==> config.mk <==
export PLATFORM = asap7
export DESIGN_NAME = ut_echo_emulator
export DESIGN_NICKNAME = d
export VERILOG_FILES = /design/src/rtl/ut_echo_emulator.sv
export SDC_FILE = /design/constraint.sdc
export NUM_CORES = 1
export LEC_CHECK = 0
export ABC_AREA = 1
export BUFFER_PORTS_ARGS = -buffer_cell BUFx2_ASAP7_75t_R
export CORE_AREA = 1 1 14.3 14.5
export CORNER = BC
export CTS_BUF_LIST = BUFx4_ASAP7_75t_R BUFx8_ASAP7_75t_R
export CTS_CLUSTER_DIAMETER = 25
export CTS_CLUSTER_SIZE = 40
export DETAILED_ROUTE_END_ITERATION = 8
export DIE_AREA = 0 0 15.3 15.5
export GPL_TIMING_DRIVEN = 0
export PLACE_DENSITY_LB_ADDON = 0.15
export SYNTH_ARGS = -nofsm -noshare
export SYNTH_HDL_FRONTEND = slang
export SYNTH_SLANG_ARGS = --single-unit
==> constraint.sdc <==
# times in ps, capacitances in fF
create_clock -name i_clk50M -period 350 [get_ports i_clk50M]
set_clock_uncertainty 20 [all_clocks]
set_input_delay 35 -clock i_clk50M [delete_from_list [all_inputs] [get_ports i_clk50M]]
set_output_delay 35 -clock i_clk50M [all_outputs]
set_load 1 [all_outputs]
==> src/rtl/ut_echo_emulator.sv <==
// Synthetic transducer front-end: turns a transmit trigger into a main bang plus a decaying echo train on an 8-bit AD stream.
// Optional build macro NOISE_EN adds +/-1 LSB LFSR dither to every output sample.
module ut_echo_emulator #(
  parameter logic [7:0] BASELINE = 8'd128,
  parameter logic [7:0] BANG_AMP = 8'd120,
  parameter int         MAX_ECHO = 7
) (
  input  logic        i_clk50M,
  input  logic        i_rst_n,
  input  logic        i_trig,
  input  logic        i_en,
  input  logic [15:0] i_echo_delay,
  input  logic [15:0] i_echo_gap,
  input  logic [2:0]  i_echo_cnt,
  input  logic [7:0]  i_amp0,
  input  logic [1:0]  i_atten_shift,
  input  logic [7:0]  i_burst_len,
  output logic [7:0]  o_ad_data,
  output logic        o_busy,
  output logic [2:0]  o_echo_idx,
  output logic        o_frame_done
);

  localparam logic [2:0] MAX_ECHO_C = MAX_ECHO[2:0];

  typedef enum logic [2:0] {IDLE, FIRE, DELAY, ECHO, GAP, DONE} state_t;

  state_t       state;
  logic         trig_p0, trig_p1, trig_p2, trig_rise_p3;
  logic [7:0]   smp_cnt;
  logic [15:0]  tmr;
  logic [15:0]  cfg_delay, cfg_gap;
  logic [2:0]   cfg_cnt;
  logic [1:0]   cfg_shift;
  logic [7:0]   cfg_blen;
  logic [7:0]   amp;
  logic [2:0]   echo_idx;
  logic         last_smp;
  logic         more_echo;
  logic signed [10:0] level;
  logic signed [10:0] noise;
  logic [7:0]   ad_next;

  function automatic logic [7:0] sat_u8(input logic signed [10:0] v);
    if (v > 11'sd255)
      return 8'd255;
    else if (v < 11'sd0)
      return 8'd0;
    else
      return v[7:0];
  endfunction

  function automatic logic signed [10:0] burst_level(input logic [7:0] a, input logic neg);
    logic signed [10:0] b;
    logic signed [10:0] d;
    b = signed'({3'b000, BASELINE});
    d = signed'({3'b000, a});
    return neg ? (b - d) : (b + d);
  endfunction

`ifdef NOISE_EN
  logic [15:0] lfsr;

  always_ff @(posedge i_clk50M or negedge i_rst_n) begin
    if (!i_rst_n)
      lfsr <= 16'hACE1;
    else
      lfsr <= {lfsr[14:0], lfsr[15] ^ lfsr[13] ^ lfsr[12] ^ lfsr[10]};
  end

  always_comb begin
    case (lfsr[1:0])
      2'b00:   noise = -11'sd1;
      2'b11:   noise = 11'sd1;
      default: noise = 11'sd0;
    endcase
  end
`else
  assign noise = 11'sd0;
`endif

  // Burst polarity follows sample parity: even samples above baseline, odd below.
  always_comb begin
    level = signed'({3'b000, BASELINE});
    if (state == FIRE)
      level = burst_level(BANG_AMP, smp_cnt[0]);
    else if (state == ECHO)
      level = burst_level(amp, smp_cnt[0]);
    ad_next = sat_u8(level + noise);
  end

  assign last_smp  = (smp_cnt == cfg_blen - 8'd1);
  assign more_echo = (({1'b0, echo_idx} + 4'd1) < {1'b0, cfg_cnt});

  // Synchronizer flops reset high so a trigger held through reset is not seen as a new edge.
  always_ff @(posedge i_clk50M or negedge i_rst_n) begin
    if (!i_rst_n) begin
      trig_p0      <= 1'b1;
      trig_p1      <= 1'b1;
      trig_p2      <= 1'b1;
      trig_rise_p3 <= 1'b0;
      state        <= IDLE;
      smp_cnt      <= '0;
      tmr          <= '0;
      cfg_delay    <= '0;
      cfg_gap      <= '0;
      cfg_cnt      <= '0;
      cfg_shift    <= '0;
      cfg_blen     <= 8'd1;
      amp          <= '0;
      echo_idx     <= '0;
      o_ad_data    <= BASELINE;
      o_busy       <= 1'b0;
      o_echo_idx   <= '0;
      o_frame_done <= 1'b0;
    end else begin
      trig_p0      <= i_trig;
      trig_p1      <= trig_p0;
      trig_p2      <= trig_p1;
      trig_rise_p3 <= trig_p1 & ~trig_p2;

      // Output stage: registered view of the current state.
      o_ad_data    <= ad_next;
      o_busy       <= (state != IDLE);
      o_frame_done <= (state == DONE);
      o_echo_idx   <= echo_idx;

      case (state)
        IDLE: begin
          if (trig_rise_p3 && i_en) begin
            cfg_delay <= i_echo_delay;
            cfg_gap   <= i_echo_gap;
            cfg_cnt   <= (i_echo_cnt > MAX_ECHO_C) ? MAX_ECHO_C : i_echo_cnt;
            cfg_shift <= i_atten_shift;
            cfg_blen  <= (i_burst_len == 8'd0) ? 8'd1 : i_burst_len;
            amp       <= i_amp0;
            echo_idx  <= '0;
            smp_cnt   <= '0;
            state     <= FIRE;
          end
        end
        FIRE: begin
          if (last_smp) begin
            smp_cnt <= '0;
            if (cfg_cnt == 3'd0) begin
              state <= DONE;
            end else if (cfg_delay == 16'd0) begin
              state <= ECHO;
            end else begin
              tmr   <= cfg_delay - 16'd1;
              state <= DELAY;
            end
          end else begin
            smp_cnt <= smp_cnt + 8'd1;
          end
        end
        DELAY: begin
          if (tmr == 16'd0)
            state <= ECHO;
          else
            tmr <= tmr - 16'd1;
        end
        ECHO: begin
          if (last_smp) begin
            smp_cnt <= '0;
            if (more_echo) begin
              echo_idx <= echo_idx + 3'd1;
              amp      <= amp >> cfg_shift;
              if (cfg_gap == 16'd0) begin
                state <= ECHO;
              end else begin
                tmr   <= cfg_gap - 16'd1;
                state <= GAP;
              end
            end else begin
              state <= DONE;
            end
          end else begin
            smp_cnt <= smp_cnt + 8'd1;
          end
        end
        GAP: begin
          if (tmr == 16'd0)
            state <= ECHO;
          else
            tmr <= tmr - 16'd1;
        end
        DONE:    state <= IDLE;
        default: state <= IDLE;
      endcase
    end
  end

endmodule
==> key figures <==
Run status
  • Status: finished, final reports clean

Detailed routing
  • Remaining antenna violation count: 0
  • M4 wire length: 145 um
  • WL per Instance: 1.85 um
  • Drt drc: 0
  • Wl on M2: 693 um
  • DRT Pass-1 Iters: 4
  • Routed M3 length: 1150 um
  • Routed via count: 7201
  • Total wire length: 2060 um
  • Vias/cell: 6.46
  • Initial DRC count: 145

Final layout
  • Fillers: 906
  • Final nets: 1068
  • Sequential Area: 37.9 um2
  • Layout cell share with drive strength beyond 1: 34.8%
  • Commonest cells after routing, fill and taps aside: BUFx2, DFFASRHQNx1, TIEHIx1, NOR2x1, AO21x1
  • Design Area, Final: 121 um2
  • Area grow syn2layout: 27.9%
  • Most common cell after layout, fill and taps aside: BUFx2
  • Antenna diodes: 0
  • Area occupied by multi-input gates: 50.2 um2

Critical path
  • Worst-path cell chain: INVx4 -> NOR2x2 -> NAND2x2 -> BUFx6f -> OAI21x1 -> NOR2x1 -> NAND2x1 -> NOR2x2 -> NAND2x2 -> NOR2x2 -> AOI21x1 -> NOR2x1 -> OAI21x1
  • CP delay by family, top: simple AND/OR/NAND/NOR gates
  • Most frequent CP cell: NOR2x2
  • Startpoint Class: flop
  • Slowest cell on the critical path: DFFASRHQNx1
  • Required @ worst endpoint: 368 ps
  • Buf+Inv Stages, Crit Path: 2
  • Crit Path Max Fanout: 10
  • Levels on crit path: 13
  • Crit path kind: flop to flop
  • R2R cell count: 13
  • Critical Path End Type: flop
  • WP data arrival: 339 ps
  • Crit path largest cell delay: 64 ps

Logic synthesis
  • Main flop type after synthesis: DFFASRHQNx1
  • Synthesized flop and latch total: 100
  • Ys Warns: 1
  • Register area share after synthesis: 40.1%
  • FFs w/ async S/R, synth: 100%
  • Synthesized instance count: 690
  • Avg Inst Size Synth: 0.137 um2
  • Synth cell types: 37
  • Post-Syn Area: 94.5 um2

Clocking
  • TritonCTS Sinks: 100
  • Clock slew at reported path FFs: 27 ps
  • Max Buffers Root-to-Sink: 2
  • CTS tree: built
  • Num CTS Buffers: 9
  • CTS resizes: 0
  • Clock latency on the worst-skew pair: 54 ps
  • Root buffer cell: BUFx4
  • H-tree Lvls: 3

STA
  • Final hold violation count: 0
  • Final setup fails: 0
  • Period Utilization, post-route: 91.6%
  • Fmax achieved: 3.12 GHz
  • Setup TNS: 0 ps
  • Tmin final: 321 ps
  • Unrepaired setup endpoints after global routing: no
  • Worst slew margin: 71.9%
  • Hold WS: 3.58 ps
  • Worst-Margin Slew: 90.1 ps
  • Max-slew violation count: 0

Placement
  • Cell Area, Placed: 107 um2
  • Final Wtd Congestion: 0.599
  • Hpwl dp: 1500 um
  • # port buffers: 69

Die
  • Die Area: 237 um2
  • Row count: 49
  • I/O pin total: 70
  • Die Y: 15.5 um
  • Initial Utilization: 54.0%
  • Die Wd: 15.3 um
  • Core Footprint: 175 um2

Power and ir drop
  • Power per cell area: 5390 nW/um2
  • Peak VDD IR: 2.67 mV
  • Leakage: 72.5 nW

Global routing
  • Vias in the first global route: 6956
  • GRT Overall Usage: 11.0%
  • First-pass GRT wire length: 3330 um
  • GRT Residual Overflow: 0
  • Largest net degree at the start of global routing: 37

Min path
  • Worst Hold Class: primary input to flop
  • Hold Path Depth: 5

Flow run
  • Max cap viols: 0
metrics by stage:
step	total power, mW	std cells	worst slack (ps)	utilization, %
6_report	0.651	1114	29.3	69.1
5_1_grt	0.668	1114	18.9	69.1
4_1_cts	0.651	1114	32.5	69.1
3_5_place_dp	0.348	958	37.8	61.3
3_3_place_gp	0.346	956	40.6	61.0
2_1_floorplan	0.321	789	64.8	-
layer usage:
| layer | part of all wire (%) | track usage (%) | up-vias |
|---|---|---|---|
| M5 | 3.4 | 3.38 | 0 |
| M1 | - | - | 2773 |
| M6 | 0 | 0 | 0 |
| M3 | 56 | 25.2 | 386 |
| M4 | 7.0 | 2.18 | 55 |
| M7 | 0 | 0 | - |
| M2 | 34 | 22.5 | 3987 |
what timing repair did:
item,4_1_cts,5_1_grt
setup buffers,0,0
endpoints found under the hold margin,88,0
hold buffers,140,0
setup endpoints to repair,0,0
synth_stat cells, types with 8 or more instances:
| library cell | n | area [um2] |
|---|---|---|
| BUFx2 | 20 | 1.46 |
| NOR2x2 | 13 | 1.90 |
| AO21x1 | 91 | 7.96 |
| NAND3x1 | 9 | 1.44 |
| NAND2x2 | 23 | 3.35 |
| AOI21x1 | 17 | 1.98 |
| XOR2x2 | 11 | 1.76 |
| OA21x2 | 16 | 1.63 |
| NAND2x1 | 65 | 5.69 |
| AND2x2 | 16 | 1.40 |
| DFFASRHQNx1 | 100 | 37.9 |
| AND4x1 | 13 | 1.33 |
| OAI21x1 | 44 | 5.13 |
| INVx1 | 75 | 3.28 |
| AND3x1 | 32 | 2.80 |
| NOR2x1 | 91 | 7.96 |
| NOR3x1 | 8 | 1.28 |
worst paths after layout:
path / start / slack [ps] / end
worst max-delay path: state[2] / 29 / tmr[12]
worst min-delay path: i_burst_len[3] / 4 / cfg_blen[0]
worst max register to register: state[2] / 29 / tmr[12]
worst min register to register: trig_p0 / 12 / trig_p1
max in group asynchronous: i_rst_n / 226 / trig_p0
min in group asynchronous: i_rst_n / 6 / o_ad_data[0]
sequential cells by signal (all words and copies together), names as in the netlist, 2 cells and up:
register / flops
o_ad_data: 8
cfg_blen: 8
tmr: 16
cfg_delay: 16
smp_cnt: 8
state: 3
amp: 8
cfg_cnt: 3
echo_idx: 3
o_echo_idx: 3
cfg_gap: 16
cfg_shift: 2
cells by family after synthesis:
logic type,after synthesis,synth area share (%)
AO/OA/AOI/OAI,179,19.4
XOR/XNOR,21,3.63
adder cells (fa/ha/maj),1,0.139
buffers and inverters,110,6.74
flip-flops,100,40.1
other,1,0.0463
AND/OR/NAND/NOR,278,30.0
tightest hold or removal path, cell delays in order:
cell and delay [ps]:
BUFx2 10, BUFx2 13, OR4x1 13, AOI22x1 6, BUFx2 13
area by class of cell:
cell class | count | share of cell area [%]
multi-input combinational | 479 | 41.5
sequential | 100 | 31.4
timing repair buffer | 211 | 13.1
tie | 100 | 3.62
inverter | 81 | 3.03
tap | 98 | 2.36
buffer | 29 | 2.24
clock inverter | 7 | 2.00
clock buffer | 9 | 0.760
report_power, final:
group	total [mW]	internal (mW)	switching [mW]
clock network	0.286	0.0914	0.194
logic	0.0667	0.0344	0.0322
registers	0.299	0.299	0.000283
Note: power is estimated with default switching activity, not from simulation.
